<file path="config.mk">
export PLATFORM = ihp-sg13g2
export DESIGN_NAME = phase_sequencer
export DESIGN_NICKNAME = d
export VERILOG_FILES = /design/src/rtl/phase_sequencer.sv
export SDC_FILE = /design/constraint.sdc
export NUM_CORES = 1
export LEC_CHECK = 0
export BUFFER_PORTS_ARGS = -buffer_cell sg13g2_buf_2
export CAP_MARGIN = 20
export CORE_MARGIN = 20
export CORE_UTILIZATION = 56
export DETAILED_ROUTE_END_ITERATION = 10
export PLACE_DENSITY = 0.82
export SLEW_MARGIN = 20
export SYNTH_ARGS = -nofsm -noshare
export SYNTH_HDL_FRONTEND = slang
export SYNTH_SLANG_ARGS = --single-unit
</file>
<file path="constraint.sdc">
create_clock -name clk_i -period 2.1 [get_ports clk_i]
set_input_delay 0.21 -clock clk_i [delete_from_list [all_inputs] [get_ports clk_i]]
set_output_delay 0.21 -clock clk_i [all_outputs]
set_load 0.01 [all_outputs]
</file>
<file path="src/rtl/phase_sequencer.sv">
// Tick-paced phase sequencer feeding a CORDIC stage with start vector and angle.
// Optional dither on the captured angle: define PHASE_SEQUENCER_DITHER_EN.
module phase_sequencer #(
    parameter int               ACC_WIDTH = 16,
    parameter logic signed [7:0] X_INIT   = 8'sd78
) (
    input  logic                  clk_i,
    input  logic                  rstn_i,
    input  logic                  enable_i,
    input  logic [ACC_WIDTH-1:0]  freq_word_i,
    input  logic signed [7:0]     phase_offset_i,
    input  logic [7:0]            div_i,
    input  logic                  cordic_done_i,
    output logic signed [7:0]     X_o,
    output logic signed [7:0]     Y_o,
    output logic signed [7:0]     Z_o,
    output logic                  strb_data_valid_o,
    output logic                  busy_o,
    output logic                  overrun_o
);
    typedef enum logic [1:0] {IDLE, COUNT, ISSUE, WAIT} state_t;

    state_t               state;
    logic [7:0]           cnt;
    logic [ACC_WIDTH-1:0] acc;
    logic                 tick;
    logic [7:0]           z_next;

    assign tick = (state != IDLE) && (cnt == div_i);
    assign X_o  = X_INIT;
    assign Y_o  = '0;

`ifdef PHASE_SEQUENCER_DITHER_EN
    logic [7:0] lfsr;

    // Advances on every accepted or dropped tick so the dither stays tick-locked.
    always_ff @(posedge clk_i or negedge rstn_i) begin
        if (!rstn_i)
            lfsr <= 8'hA5;
        else if (enable_i && tick)
            lfsr <= {lfsr[6:0], lfsr[7] ^ lfsr[5] ^ lfsr[4] ^ lfsr[3]};
    end

    assign z_next = acc[ACC_WIDTH-1 -: 8] + $unsigned(phase_offset_i) + {7'd0, lfsr[0]};
`else
    assign z_next = acc[ACC_WIDTH-1 -: 8] + $unsigned(phase_offset_i);
`endif

    always_ff @(posedge clk_i or negedge rstn_i) begin
        if (!rstn_i) begin
            state             <= IDLE;
            cnt               <= '0;
            acc               <= '0;
            Z_o               <= '0;
            strb_data_valid_o <= 1'b0;
            busy_o            <= 1'b0;
            overrun_o         <= 1'b0;
        end else if (!enable_i) begin
            // Dropping enable abandons any in-flight request immediately.
            state             <= IDLE;
            cnt               <= '0;
            acc               <= '0;
            strb_data_valid_o <= 1'b0;
            busy_o            <= 1'b0;
            overrun_o         <= 1'b0;
        end else begin
            strb_data_valid_o <= 1'b0;
            if (state == IDLE) begin
                cnt       <= '0;
                acc       <= '0;
                overrun_o <= 1'b0;
                busy_o    <= 1'b0;
                state     <= COUNT;
            end else begin
                cnt <= tick ? 8'd0 : cnt + 8'd1;
                if (tick)
                    acc <= acc + freq_word_i;
                case (state)
                    COUNT: if (tick) begin
                        Z_o               <= z_next;
                        strb_data_valid_o <= 1'b1;
                        busy_o            <= 1'b1;
                        state             <= ISSUE;
                    end
                    ISSUE: begin
                        if (tick)
                            overrun_o <= 1'b1;
                        state <= WAIT;
                    end
                    WAIT: begin
                        // A tick landing with done is still a dropped sample.
                        if (tick)
                            overrun_o <= 1'b1;
                        if (cordic_done_i) begin
                            busy_o <= 1'b0;
                            state  <= COUNT;
                        end
                    end
                    default: ;
                endcase
            end
        end
    end
endmodule

</file>
==> results of run 1 <==
-- placed cells by master (no fill, tap or decap), types with 16 or more instances in the layout --
master    count
nor2_1       55
buf_2        46
dfrbpq_1     37
xnor2_1      37
nand2_1      26
o21ai_1      26
a21oi_1      20
inv_1        18
xor2_1       16
-- logic make-up (layout without fill, tap and decap cells) --
family | Yosys count | count (layout) | synth area share
flip-flops | 37 | 37 | 0.3789
AO/OA/AOI/OAI | 62 | 62 | 0.1304
XOR/XNOR | 53 | 53 | 0.1608
other | 2 | 16 | 0.003034
buffers and inverters | 42 | 88 | 0.05992
AND/OR/NAND/NOR | 144 | 144 | 0.2556
multiplexers | 3 | 3 | 0.01138
-- worst paths after layout --
check                                    from                     endpoint  slack (ns)  cells after the start
setup / recovery           acc[9]$_DFFE_PN0P_           Z_o[7]$_DFFE_PN0P_        0.33                     10
hold / removal                       enable_i         state[1]$_DFFE_PN0P_        0.18                      2
setup reg to reg           acc[9]$_DFFE_PN0P_           Z_o[7]$_DFFE_PN0P_        0.33                     10
hold reg to reg            Z_o[0]$_DFFE_PN0P_           Z_o[0]$_DFFE_PN0P_        0.28                      2
max in group asynchronous              rstn_i             cnt[1]$_DFF_PN0_        1.35                      3
min in group asynchronous              rstn_i  strb_data_valid_o$_DFF_PN0_        0.22                      1
-- area by class of cell --
type	count	area [µm²]
Timing Repair Buffer	60	518.9
Fill cell	415	2658
Multi-Input combinational cell	262	2671
Clock buffer	9	130.6
Clock inverter	3	16.33
Sequential cell	37	1813
Tie cell	16	116.1
Inverter	16	88.91
-- per-stage QoR --
step                total power, W    util  cell area [µm²]  worst slack (ns)
detailed placement        0.001072  0.6499             5207            0.3167
floorplan                 0.001023       -             4886            0.5079
finish                    0.001389  0.6683             5354            0.3299
CTS                       0.001399  0.6683             5354            0.3182
global placement          0.001069  0.6499             5207            0.3532
global route              0.001442  0.6683             5354            0.1301
-- state kept, by name, indices dropped and copies added (netlist names) --
name	flops
cnt	8
strb_data_valid_o	1
acc	16
Z_o	8
overrun_o	1
state	2
busy_o	1
-- power groups by stage --
stage,Combinational (W),Clock (W),Sequential [W]
after floorplan,0.0000501,0,0.000973
after global placement,0.0000969,0,0.000972
after detailed placement,0.0000998,0,0.000973
after CTS,0.000100,0.000338,0.000960
after global routing,0.000113,0.000369,0.000960
final,0.000101,0.000327,0.000961
-- critical path: stages, from the launching register on --
cell,delay (ns)
dfrbpq_1,0.28
a21oi_1,0.07
o21ai_1,0.21
o21ai_1,0.14
nand3_1,0.07
a21oi_1,0.10
o21ai_1,0.21
o21ai_1,0.20
and3_1,0.13
nor4_1,0.15
nand3b_1,0.10
-- synth_stat cells (all sizes together) --
cell and n:
nor2 55, dfrbpq 37, xnor2 37, nand2 27, buf 26, o21ai 26, a21oi 21, inv 16
xor2 16, nand3 14, nor3 14, and2 7, a221oi 6, a22oi 5, nand4 5, nor2b 5
nor4 5, a21o 4, and3 3, mux2 3, or2 3, or3 2, and4 1, nand2b 1
nand3b 1, or4 1, tiehi 1, tielo 1
-- metal layers --
layer,vias to the layer above,share of wire
Metal1,1272,-
Metal4,0,0.024
Metal5,-,0
Metal3,33,0.43
Metal2,955,0.54
==> impl_metrics.prom, run 1 <==
# TYPE chip_impl_metric gauge
chip_impl_info{name="status",value="completed"} 1
chip_impl_metric{name="power_leakage",unit="nW"} 187.4
chip_impl_metric{name="final_antenna_violating_net_count",unit=""} 0
chip_impl_metric{name="holdBufCountCts",unit=""} 0
chip_impl_metric{name="power.density_cell_area",unit="nW/µm²"} 259.4
chip_impl_metric{name="antenna_found_initial",unit=""} 0
chip_impl_metric{name="total_routing_usage_reported_by_global_routing",unit=""} 0.06939
chip_impl_metric{name="n_tap_cell",unit=""} 0
chip_impl_metric{name="finalSetupViolCount",unit=""} 0
chip_impl_info{name="grt-busiest-layer",value="Metal2"} 1
chip_impl_metric{name="cts_setup_buffers",unit=""} 0
chip_impl_metric{name="vias",unit=""} 2260
chip_impl_metric{name="place.detailed.instances",unit=""} 391
chip_impl_metric{name="ys_seq_elements",unit=""} 37
chip_impl_metric{name="row_count",unit=""} 23
chip_impl_metric{name="drt_pre_antenna_iters",unit=""} 4
chip_impl_metric{name="vias_in_the_first_global_route",unit=""} 2316
chip_impl_metric{name="fin_worst_hold_slack",unit="ns"} 0.1756
chip_impl_metric{name="vdd_ir_drop_max",unit="V"} 0.002151
chip_impl_info{name="critical_path.startpoint_type",value="flop"} 1
chip_impl_metric{name="die_h",unit="µm"} 132.4
chip_impl_info{name="yosysTopAreaCell",value="dfrbpq_1"} 1
chip_impl_metric{name="io-pin-count",unit=""} 63
chip_impl_metric{name="wl_metal3",unit="mm"} 3.664
chip_impl_metric{name="ys.warnings.count",unit=""} 1
chip_impl_metric{name="clk_latency",unit="ns"} 0.22
chip_impl_metric{name="tightest_pin_transition",unit="ns"} 0.2531
chip_impl_metric{name="initial_core_util",unit=""} 0.5971
chip_impl_metric{name="clk_pin_slew_worst_paths",unit="ns"} 0.04
chip_impl_metric{name="postSynthCellCount",unit=""} 343
chip_impl_metric{name="design.core.area",unit="µm²"} 8012
chip_impl_info{name="cts_tree",value="built"} 1
chip_impl_metric{name="drt-wirelength-per-cell",unit="µm"} 20.93
chip_impl_metric{name="p_sw_frac",unit=""} 0.1644
chip_impl_metric{name="max_fanout_violation_count",unit=""} 0
chip_impl_metric{name="port-buffer-count",unit=""} 46
chip_impl_metric{name="max_clock_freq",unit="MHz"} 564.9
chip_impl_metric{name="global_routing_metal4_resource_utilization",unit=""} 0
chip_impl_metric{name="grt_first_pass_wirelength",unit="mm"} 13.85
chip_impl_metric{name="power.internal",unit="W"} 0.001161
chip_impl_metric{name="drt_iter0_drc",unit=""} 95
chip_impl_metric{name="cts_buffers",unit=""} 9
chip_impl_metric{name="wl_metal4",unit="µm"} 205
chip_impl_metric{name="yosys.cell_types.count",unit=""} 34
chip_impl_metric{name="drc",unit=""} 0
chip_impl_metric{name="p_seq_frac",unit=""} 0.692
chip_impl_metric{name="final_cell_count_no_fill",unit=""} 403
chip_impl_metric{name="design.die.area",unit="µm²"} 17540
chip_impl_info{name="classification_of_the_worst_slack_hold_path",value="input pin to flop"} 1
chip_impl_metric{name="grt_use_metal3",unit=""} 0.1060
chip_impl_metric{name="post_drt_via_cell_ratio",unit=""} 5.608
chip_impl_metric{name="cap_viol_max_count",unit=""} 0
chip_impl_metric{name="max-clock-path-buffers",unit=""} 2
chip_impl_metric{name="combinational_cell_fraction_of_total_power",unit=""} 0.073
chip_impl_metric{name="drive_above_1_share",unit=""} 0.1464
chip_impl_info{name="timing_worst_setup_path_type",value="flop to flop"} 1
chip_impl_metric{name="data_arrival_time_of_the_critical_path",unit="ns"} 1.87
chip_impl_info{name="rsz0062_at_grt",value="no"} 1
chip_impl_metric{name="worst_clock_skew",unit="ns"} 0.005168
chip_impl_metric{name="worst_slew_margin_rel",unit=""} 0.8991
chip_impl_metric{name="hold_viol",unit=""} 0
chip_impl_metric{name="die_x",unit="µm"} 132.4
chip_impl_metric{name="routed_wl",unit="mm"} 8.435
chip_impl_metric{name="power_frac_clock",unit=""} 0.235
chip_impl_metric{name="number_of_max_slew_violations_in_the_final_report",unit=""} 0
chip_impl_metric{name="critical_path_peak_fanout",unit=""} 8
chip_impl_metric{name="dp.final_hpwl",unit="mm"} 6.839
chip_impl_metric{name="wirelength_metal2",unit="mm"} 4.564
chip_impl_metric{name="final_nets",unit=""} 438
chip_impl_metric{name="use_metal2",unit=""} 0.1811
chip_impl_info{name="crit_path_end_kind",value="flop"} 1
chip_impl_metric{name="avgSynthCellArea",unit="µm²"} 13.95
chip_impl_info{name="cts.root.buffer_cell",value="buf_4"} 1
chip_impl_metric{name="ctsResizeCount",unit=""} 0
chip_impl_metric{name="cts.htree.levels",unit=""} 3
chip_impl_metric{name="synth.yosys.seq_area_share",unit=""} 0.3789
chip_impl_metric{name="layout_min_cycle_time",unit="ns"} 1.770
chip_impl_metric{name="synth_top_cell_area_share",unit=""} 0.3789
chip_impl_metric{name="worstPathRequired",unit="ns"} 2.20
chip_impl_metric{name="timing.setup.tns",unit="ns"} 0
chip_impl_metric{name="area.growth.synth_to_final",unit="%"} 11.91
chip_impl_metric{name="grt_overflow_total",unit=""} 0
chip_impl_metric{name="post-route-period-util",unit=""} 0.8429
chip_impl_metric{name="antennaDiodeCount",unit=""} 0
chip_impl_metric{name="netlist_area_before_placement",unit="µm²"} 4785
chip_impl_info{name="netlist_top_cells_area",value="dfrbpq_1, xnor2_1, nor2_1"} 1
chip_impl_metric{name="grt_start_max_net_pins",unit=""} 9
chip_impl_metric{name="finalWeightedCongestion",unit=""} 0.5167
chip_impl_metric{name="switchingPower",unit="W"} 0.0002283
chip_impl_metric{name="cts.sinks",unit=""} 37
(Power assumes the default switching activity.)
==> inputs of run 2 (changes only) <==
==> constraint.sdc (replaced) <==
create_clock -name clk_i -period 1.9 [get_ports clk_i]
set_input_delay 0.19 -clock clk_i [delete_from_list [all_inputs] [get_ports clk_i]]
set_output_delay 0.19 -clock clk_i [all_outputs]
set_load 0.01 [all_outputs]
==> run 2 against run 1 <==
Maximum frequency decreased by 2.5%; register-to-register slack worse by 0.25 ns; setup slack got worse by 0.25 ns; global-route usage is 0.23 points higher; sequential power increased by 10%; largest cell class unchanged; largest power group unchanged; highest routed layer unchanged.
==> impl_metrics.prom, run 2 (same netlist as run 1, synthesis figures left out) <==
# TYPE chip_impl_metric gauge
chip_impl_info{name="status",value="completed"} 1
chip_impl_metric{name="antenna_found_initial",unit=""} 0
chip_impl_metric{name="worst_clock_skew",unit="ns"} 0.006981
chip_impl_metric{name="grt_overflow_total",unit=""} 0
chip_impl_metric{name="grt_start_max_net_pins",unit=""} 9
chip_impl_metric{name="drive_above_1_share",unit=""} 0.1606
chip_impl_metric{name="fin_ws",unit="ns"} 0.08475
chip_impl_metric{name="dp.final_hpwl",unit="mm"} 7.058
chip_impl_info{name="mostFrequentLayoutCells",value="nor2_1, buf_2, xnor2_1, dfrbpq_1, o21ai_1"} 1
chip_impl_metric{name="max-clock-path-buffers",unit=""} 2
chip_impl_metric{name="die_x",unit="µm"} 132.4
chip_impl_metric{name="layout_min_cycle_time",unit="ns"} 1.815
chip_impl_info{name="top_regs",value="acc: 16 flops, Z_o: 8 flops, cnt: 8 flops"} 1
chip_impl_metric{name="data_arrival_time_of_the_critical_path",unit="ns"} 1.91
chip_impl_metric{name="worstPathRequired",unit="ns"} 2.00
chip_impl_metric{name="vias",unit=""} 2348
chip_impl_metric{name="wl_metal3",unit="mm"} 3.816
chip_impl_metric{name="share_of_the_core_filled_with_cells",unit=""} 0.6778
chip_impl_metric{name="worst_slew_margin_rel",unit=""} 0.8945
chip_impl_metric{name="max_fanout_violation_count",unit=""} 0
chip_impl_info{name="most_common_library_cell_in_the_layout_ignoring_fill_and_taps",value="nor2_1"} 1
chip_impl_metric{name="post-route-period-util",unit=""} 0.9554
chip_impl_metric{name="drt-wirelength-per-cell",unit="µm"} 21.72
chip_impl_metric{name="initial_core_util",unit=""} 0.5971
chip_impl_metric{name="wl_metal4",unit="µm"} 250
chip_impl_metric{name="critical_path_peak_fanout",unit=""} 7
chip_impl_metric{name="finalSetupViolCount",unit=""} 0
chip_impl_metric{name="tightest_pin_transition",unit="ns"} 0.2646
chip_impl_metric{name="area.growth.synth_to_final",unit="%"} 13.50
chip_impl_info{name="classification_of_the_worst_slack_hold_path",value="input pin to async pin"} 1
chip_impl_info{name="critical_path.startpoint_type",value="flop"} 1
chip_impl_info{name="timing.rr.end",value="Z_o[7]$_DFFE_PN0P_"} 1
chip_impl_metric{name="clk_pin_slew_worst_paths",unit="ns"} 0.04
chip_impl_metric{name="reg2reg_slack",unit="ns"} 0.08
chip_impl_metric{name="cts_buffers",unit=""} 9
chip_impl_metric{name="max_clock_freq",unit="MHz"} 550.9
chip_impl_info{name="path_cells",value="buf_1, a21oi_1, o21ai_1, buf_2, o21ai_1, nand3_1, a21oi_2, o21ai_1, o21ai_1, buf_1, nor2_1, nor4_1, nand3b_1"} 1
chip_impl_metric{name="critical-path-max-stage-delay",unit="ns"} 0.23
chip_impl_metric{name="drt_iter0_drc",unit=""} 140
chip_impl_metric{name="timing.setup.tns",unit="ns"} 0
chip_impl_metric{name="design.core.area",unit="µm²"} 8012
chip_impl_metric{name="routed_wl",unit="mm"} 8.926
chip_impl_metric{name="hold_viol",unit=""} 0
chip_impl_metric{name="vias_in_the_first_global_route",unit=""} 2387
chip_impl_info{name="worst_path_most_repeated_cell",value="o21ai_1"} 1
chip_impl_info{name="timing.critical_path.slowest_stage_cell",value="o21ai_1"} 1
chip_impl_info{name="worst_setup_path_startpoint",value="acc[8]$_DFFE_PN0P_"} 1
chip_impl_metric{name="wirelength_metal2",unit="mm"} 4.858
chip_impl_metric{name="post_drt_via_cell_ratio",unit=""} 5.713
chip_impl_metric{name="grt_first_pass_wirelength",unit="mm"} 14.34
chip_impl_metric{name="port-buffer-count",unit=""} 46
chip_impl_metric{name="n_tap_cell",unit=""} 0
chip_impl_metric{name="holdBufCountCts",unit=""} 0
chip_impl_metric{name="final_cell_area",unit="µm²"} 5431
chip_impl_metric{name="cts.htree.levels",unit=""} 3
chip_impl_metric{name="antennaDiodeCount",unit=""} 0
chip_impl_metric{name="vdd_ir_drop_max",unit="V"} 0.003577
chip_impl_metric{name="dpl-instance-area",unit="µm²"} 5229
chip_impl_metric{name="power_leakage",unit="nW"} 185.7
chip_impl_metric{name="cap_viol_max_count",unit=""} 0
chip_impl_info{name="r2r_start",value="acc[8]$_DFFE_PN0P_"} 1
chip_impl_info{name="timing.critical_path.to",value="Z_o[7]$_DFFE_PN0P_"} 1
chip_impl_info{name="timing_worst_setup_path_type",value="flop to flop"} 1
chip_impl_metric{name="power.density_cell_area",unit="nW/µm²"} 284.2
chip_impl_metric{name="finalWeightedCongestion",unit=""} 0.5143
chip_impl_metric{name="design.die.area",unit="µm²"} 17540
chip_impl_metric{name="final_antenna_violating_net_count",unit=""} 0
chip_impl_metric{name="row_count",unit=""} 23
chip_impl_metric{name="drc",unit=""} 0
chip_impl_metric{name="final_nets",unit=""} 446
chip_impl_metric{name="total_routing_usage_reported_by_global_routing",unit=""} 0.07171
chip_impl_metric{name="cts.sinks",unit=""} 37
chip_impl_metric{name="io-pin-count",unit=""} 63
chip_impl_info{name="cts_tree",value="built"} 1
chip_impl_info{name="crit_path_end_kind",value="flop"} 1
chip_impl_metric{name="number_of_max_slew_violations_in_the_final_report",unit=""} 0
chip_impl_metric{name="drt_pre_antenna_iters",unit=""} 4
chip_impl_metric{name="p_total",unit="W"} 0.001543
chip_impl_metric{name="worst_r2r_path_depth",unit=""} 13
chip_impl_metric{name="largest_register_ffs",unit=""} 16
chip_impl_metric{name="clk_latency",unit="ns"} 0.22
chip_impl_info{name="registers.top_by_ff_count",value="acc"} 1
chip_impl_metric{name="die_h",unit="µm"} 132.4
chip_impl_metric{name="post-place-ws",unit="ns"} 0.05798
chip_impl_info{name="cts.root.buffer_cell",value="buf_4"} 1
## run 2: cell count changes in the layout (fill, tap and decap cells not counted), sizes merged
cell	before	now
buf	69	77
## run 2: timing repair
action                                 CTS  global route
setup endpoints to repair                0             5
setup buffers                            0             5
endpoints found under the hold margin    0             0
resized for setup                        0             5
## run 2: report_power, final
part / internal, W / switching [W]
clock network: 0.000178 / 0.000189
registers: 0.00106 / 0.00000375
logic: 0.0000467 / 0.0000674
total: 0.00128 / 0.000260
## run 2: layout make-up
cell class                 count  area [µm²]
multi-input combinational    262        2680
inverter                      16       88.91
clock buffer                   9       130.6
clock inverter                 3       16.33
fill                         404        2582
sequential                    37        1818
tie                           16       116.1
timing repair buffer          68       580.6
## run 2: layer usage
layer   vias to the layer above  GRT usage  share of wire
Metal3                       41     0.1095           0.43
Metal2                     1021     0.1862           0.54
Metal5                        -          0              0
Metal4                        0   0.001076          0.028
Metal1                     1286          -              -
## run 2: worst min-delay path by stage
stage	startpoint	endpoint	slack, ns	depth (start not counted)
floorplan	enable_i	state[1]$_DFFE_PN0P_	0.28	1
global placement	Z_o[4]$_DFFE_PN0P_	Z_o[4]$_DFFE_PN0P_	0.27	2
detailed placement	Z_o[5]$_DFFE_PN0P_	Z_o[5]$_DFFE_PN0P_	0.28	2
CTS	rstn_i	strb_data_valid_o$_DFF_PN0_	0.13	1
global route	rstn_i	strb_data_valid_o$_DFF_PN0_	0.12	1
finish	rstn_i	strb_data_valid_o$_DFF_PN0_	0.15	1
## run 2: stage by stage
| step | hold WS [ns] | std cells |
|---|---|---|
| finish | 0.1450 | 411 |
| global placement | 0.2706 | 394 |
| floorplan | 0.2794 | 357 |
| global route | 0.1195 | 411 |
| detailed placement | 0.2761 | 394 |
| CTS | 0.1296 | 406 |
## run 2: worst max-delay path: cells and delay by family, from the launching register on
family | cells | cell delay [ns]
AND/OR/NAND/NOR | 4 | 0.38
flip-flops | 1 | 0.22
buffers and inverters | 3 | 0.34
AO/OA/AOI/OAI | 6 | 0.75
==> inputs of run 3 (changes only) <==
--- a/config.mk
+++ b/config.mk
@@ -5,7 +5,7 @@
 export SDC_FILE = /design/constraint.sdc
 export NUM_CORES = 1
 export LEC_CHECK = 0
-export BUFFER_PORTS_ARGS = -buffer_cell sg13g2_buf_2
+export BUFFER_PORTS_ARGS = -buffer_cell sg13g2_buf_4
 export CAP_MARGIN = 20
 export CORE_MARGIN = 20
 export CORE_UTILIZATION = 56
==> run 3 against run 2 <==
Non-clock buffer count fell by 4; global-route usage hardly changed; critical path depth is 3 lower; maximum frequency is 1.8% higher; die area did not move; highest routed layer unchanged.
==> impl_metrics.prom, run 3 (same netlist as run 1, synthesis figures left out) <==
# TYPE chip_impl_metric gauge
chip_impl_info{name="status",value="completed"} 1
chip_impl_metric{name="design.core.area",unit="µm²"} 8012
chip_impl_info{name="classification_of_the_worst_slack_hold_path",value="input pin to flop"} 1
chip_impl_metric{name="post-route-period-util",unit=""} 0.9389
chip_impl_info{name="r2r_start",value="acc[1]$_DFFE_PN0P_"} 1
chip_impl_metric{name="largest_register_ffs",unit=""} 16
chip_impl_metric{name="dpl-instance-area",unit="µm²"} 5465
chip_impl_metric{name="finalSetupViolCount",unit=""} 0
chip_impl_metric{name="fin_ws",unit="ns"} 0.1162
chip_impl_metric{name="final_nets",unit=""} 442
chip_impl_info{name="critical_path.startpoint_type",value="flop"} 1
chip_impl_info{name="top_regs",value="acc: 16 flops, Z_o: 8 flops, cnt: 8 flops"} 1
chip_impl_info{name="timing_worst_setup_path_type",value="flop to flop"} 1
chip_impl_metric{name="total_routing_usage_reported_by_global_routing",unit=""} 0.07125
chip_impl_metric{name="n_tap_cell",unit=""} 0
chip_impl_metric{name="whs_path_depth",unit=""} 2
chip_impl_metric{name="design.die.area",unit="µm²"} 17540
chip_impl_metric{name="number_of_max_slew_violations_in_the_final_report",unit=""} 0
chip_impl_metric{name="finalWeightedCongestion",unit=""} 0.5167
chip_impl_info{name="timing.rr.end",value="acc[8]$_DFFE_PN0P_"} 1
chip_impl_metric{name="grt_start_max_net_pins",unit=""} 9
chip_impl_metric{name="die_x",unit="µm"} 132.4
chip_impl_metric{name="cts.htree.levels",unit=""} 3
chip_impl_metric{name="tightest_pin_transition",unit="ns"} 0.2536
chip_impl_metric{name="cts_buffers",unit=""} 9
chip_impl_metric{name="antenna_found_initial",unit=""} 0
chip_impl_metric{name="max_clock_freq",unit="MHz"} 560.6
chip_impl_metric{name="share_of_the_core_filled_with_cells",unit=""} 0.7038
chip_impl_metric{name="ff_latch_area",unit="µm²"} 1814
chip_impl_metric{name="clk_pin_slew_worst_paths",unit="ns"} 0.04
chip_impl_info{name="crit_path_end_kind",value="flop"} 1
chip_impl_metric{name="antennaDiodeCount",unit=""} 0
chip_impl_metric{name="post_drt_via_cell_ratio",unit=""} 5.715
chip_impl_metric{name="final.fill_count",unit=""} 412
chip_impl_metric{name="data_arrival_time_of_the_critical_path",unit="ns"} 1.89
chip_impl_metric{name="layout_min_cycle_time",unit="ns"} 1.784
chip_impl_metric{name="post-place-ws",unit="ns"} 0.1327
chip_impl_metric{name="final_antenna_violating_net_count",unit=""} 0
chip_impl_metric{name="area.growth.synth_to_final",unit="%"} 17.86
chip_impl_metric{name="max-clock-path-buffers",unit=""} 2
chip_impl_info{name="cts.root.buffer_cell",value="buf_4"} 1
chip_impl_metric{name="multiInputGateArea",unit="µm²"} 2674
chip_impl_info{name="mostFrequentLayoutCells",value="buf_4, nor2_1, xnor2_1, dfrbpq_1"} 1
chip_impl_metric{name="io-pin-count",unit=""} 63
chip_impl_metric{name="port-buffer-count",unit=""} 46
chip_impl_metric{name="die_h",unit="µm"} 132.4
chip_impl_info{name="most_common_library_cell_in_the_layout_ignoring_fill_and_taps",value="buf_4"} 1
chip_impl_metric{name="max_fanout_violation_count",unit=""} 0
chip_impl_metric{name="row_count",unit=""} 23
chip_impl_metric{name="critical_path_peak_fanout",unit=""} 7
chip_impl_metric{name="drc",unit=""} 0
chip_impl_info{name="timing.hold.worst.start",value="enable_i"} 1
chip_impl_metric{name="worst_r2r_path_depth",unit=""} 10
chip_impl_metric{name="p_total",unit="W"} 0.001548
chip_impl_metric{name="drive_above_1_share",unit=""} 0.1499
chip_impl_metric{name="hold_viol",unit=""} 0
chip_impl_metric{name="initial_core_util",unit=""} 0.5971
chip_impl_metric{name="vdd_ir_drop_max",unit="V"} 0.002242
chip_impl_metric{name="drt-wirelength-per-cell",unit="µm"} 21.68
chip_impl_metric{name="dp.final_hpwl",unit="mm"} 7.060
chip_impl_metric{name="clk_latency",unit="ns"} 0.22
chip_impl_metric{name="worst_slew_margin_rel",unit=""} 0.8989
chip_impl_metric{name="drt_iter0_drc",unit=""} 110
chip_impl_metric{name="final_cell_area",unit="µm²"} 5639
chip_impl_metric{name="vias_in_the_first_global_route",unit=""} 2403
chip_impl_info{name="whs_endpoint",value="state[0]$_DFFE_PN0P_"} 1
chip_impl_metric{name="grt_overflow_total",unit=""} 0
chip_impl_metric{name="worst_clock_skew",unit="ns"} 0.005232
chip_impl_metric{name="power.density_cell_area",unit="nW/µm²"} 274.6
chip_impl_metric{name="routed_wl",unit="mm"} 8.823
chip_impl_metric{name="power_leakage",unit="nW"} 175.2
chip_impl_info{name="registers.top_by_ff_count",value="acc"} 1
chip_impl_metric{name="worstPathRequired",unit="ns"} 2.01
chip_impl_metric{name="cts.sinks",unit=""} 37
chip_impl_metric{name="cap_viol_max_count",unit=""} 0
chip_impl_metric{name="drt_pre_antenna_iters",unit=""} 4
chip_impl_metric{name="reg2reg_slack",unit="ns"} 0.12
chip_impl_metric{name="vias",unit=""} 2326
chip_impl_info{name="cts_tree",value="built"} 1
chip_impl_metric{name="grt_first_pass_wirelength",unit="mm"} 14.13
==> run 3: cell types whose count changed in the layout (fill, tap and decap cells not counted), sizes merged <==
cell,change
buf,-4
==> run 3: where the power goes <==
| group | internal, W | switching, W |
|---|---|---|
| clock network | 0.000178 | 0.000177 |
| registers | 0.00106 | 0.00000399 |
| logic | 0.0000634 | 0.0000673 |
==> run 3: routing by layer <==
layer	part of all wire	GRT usage	wire, µm
Metal2	0.54	0.1814	4741
Metal3	0.43	0.1119	3794
Metal4	0.033	0.0005382	288
Metal5	0	0	0
==> run 3: how the worst max path moves through the flow <==
| stage | from | to | slack (ns) | depth (start not counted) |
|---|---|---|---|---|
| final | acc[1]$_DFFE_PN0P_ | acc[8]$_DFFE_PN0P_ | 0.12 | 10 |
| after global routing | acc[1]$_DFFE_PN0P_ | acc[8]$_DFFE_PN0P_ | -0.03 | 10 |
| after detailed placement | freq_word_i[0] | acc[8]$_DFFE_PN0P_ | 0.13 | 11 |
| after CTS | acc[0]$_DFFE_PN0P_ | acc[8]$_DFFE_PN0P_ | 0.13 | 10 |
| after floorplan | acc[0]$_DFFE_PN0P_ | acc[8]$_DFFE_PN0P_ | 0.31 | 10 |
| after global placement | freq_word_i[0] | acc[8]$_DFFE_PN0P_ | 0.18 | 11 |
==> run 3: layout make-up <==
| type | count | area share |
|---|---|---|
| multi-input combinational | 262 | 0.4743 |
| timing repair buffer | 64 | 0.1416 |
| clock inverter | 3 | 0.002896 |
| sequential | 37 | 0.3218 |
| clock buffer | 9 | 0.02317 |
| tie | 16 | 0.02059 |
| inverter | 16 | 0.01577 |
==> run 3: stage by stage <==
stage,hold WS [ns],setup TNS (ns),cells
6_report,0.1399,0,407
5_1_grt,0.1118,-0.03522,407
4_1_cts,0.1224,0,404
3_5_place_dp,0.2782,0,392
3_3_place_gp,0.2736,0,392
2_1_floorplan,0.2794,0,357
==> run 3: worst max-delay path, cell delays in order, from the launching register on <==
cell and delay, ns:
dfrbpq_1 0.23, a21o_1 0.14, a221oi_1 0.24, o21ai_1 0.12, a221oi_1 0.19, nor2_1 0.10
o21ai_1 0.22, inv_2 0.07, a21oi_2 0.06, nand4_1 0.13, mux2_1 0.15
==> run 3: timing repair <==
item                                    CTS  global route
endpoints found under the setup margin    0             4
setup buffers                             0             3
hold buffers                              0             0
resized for setup                         0             2
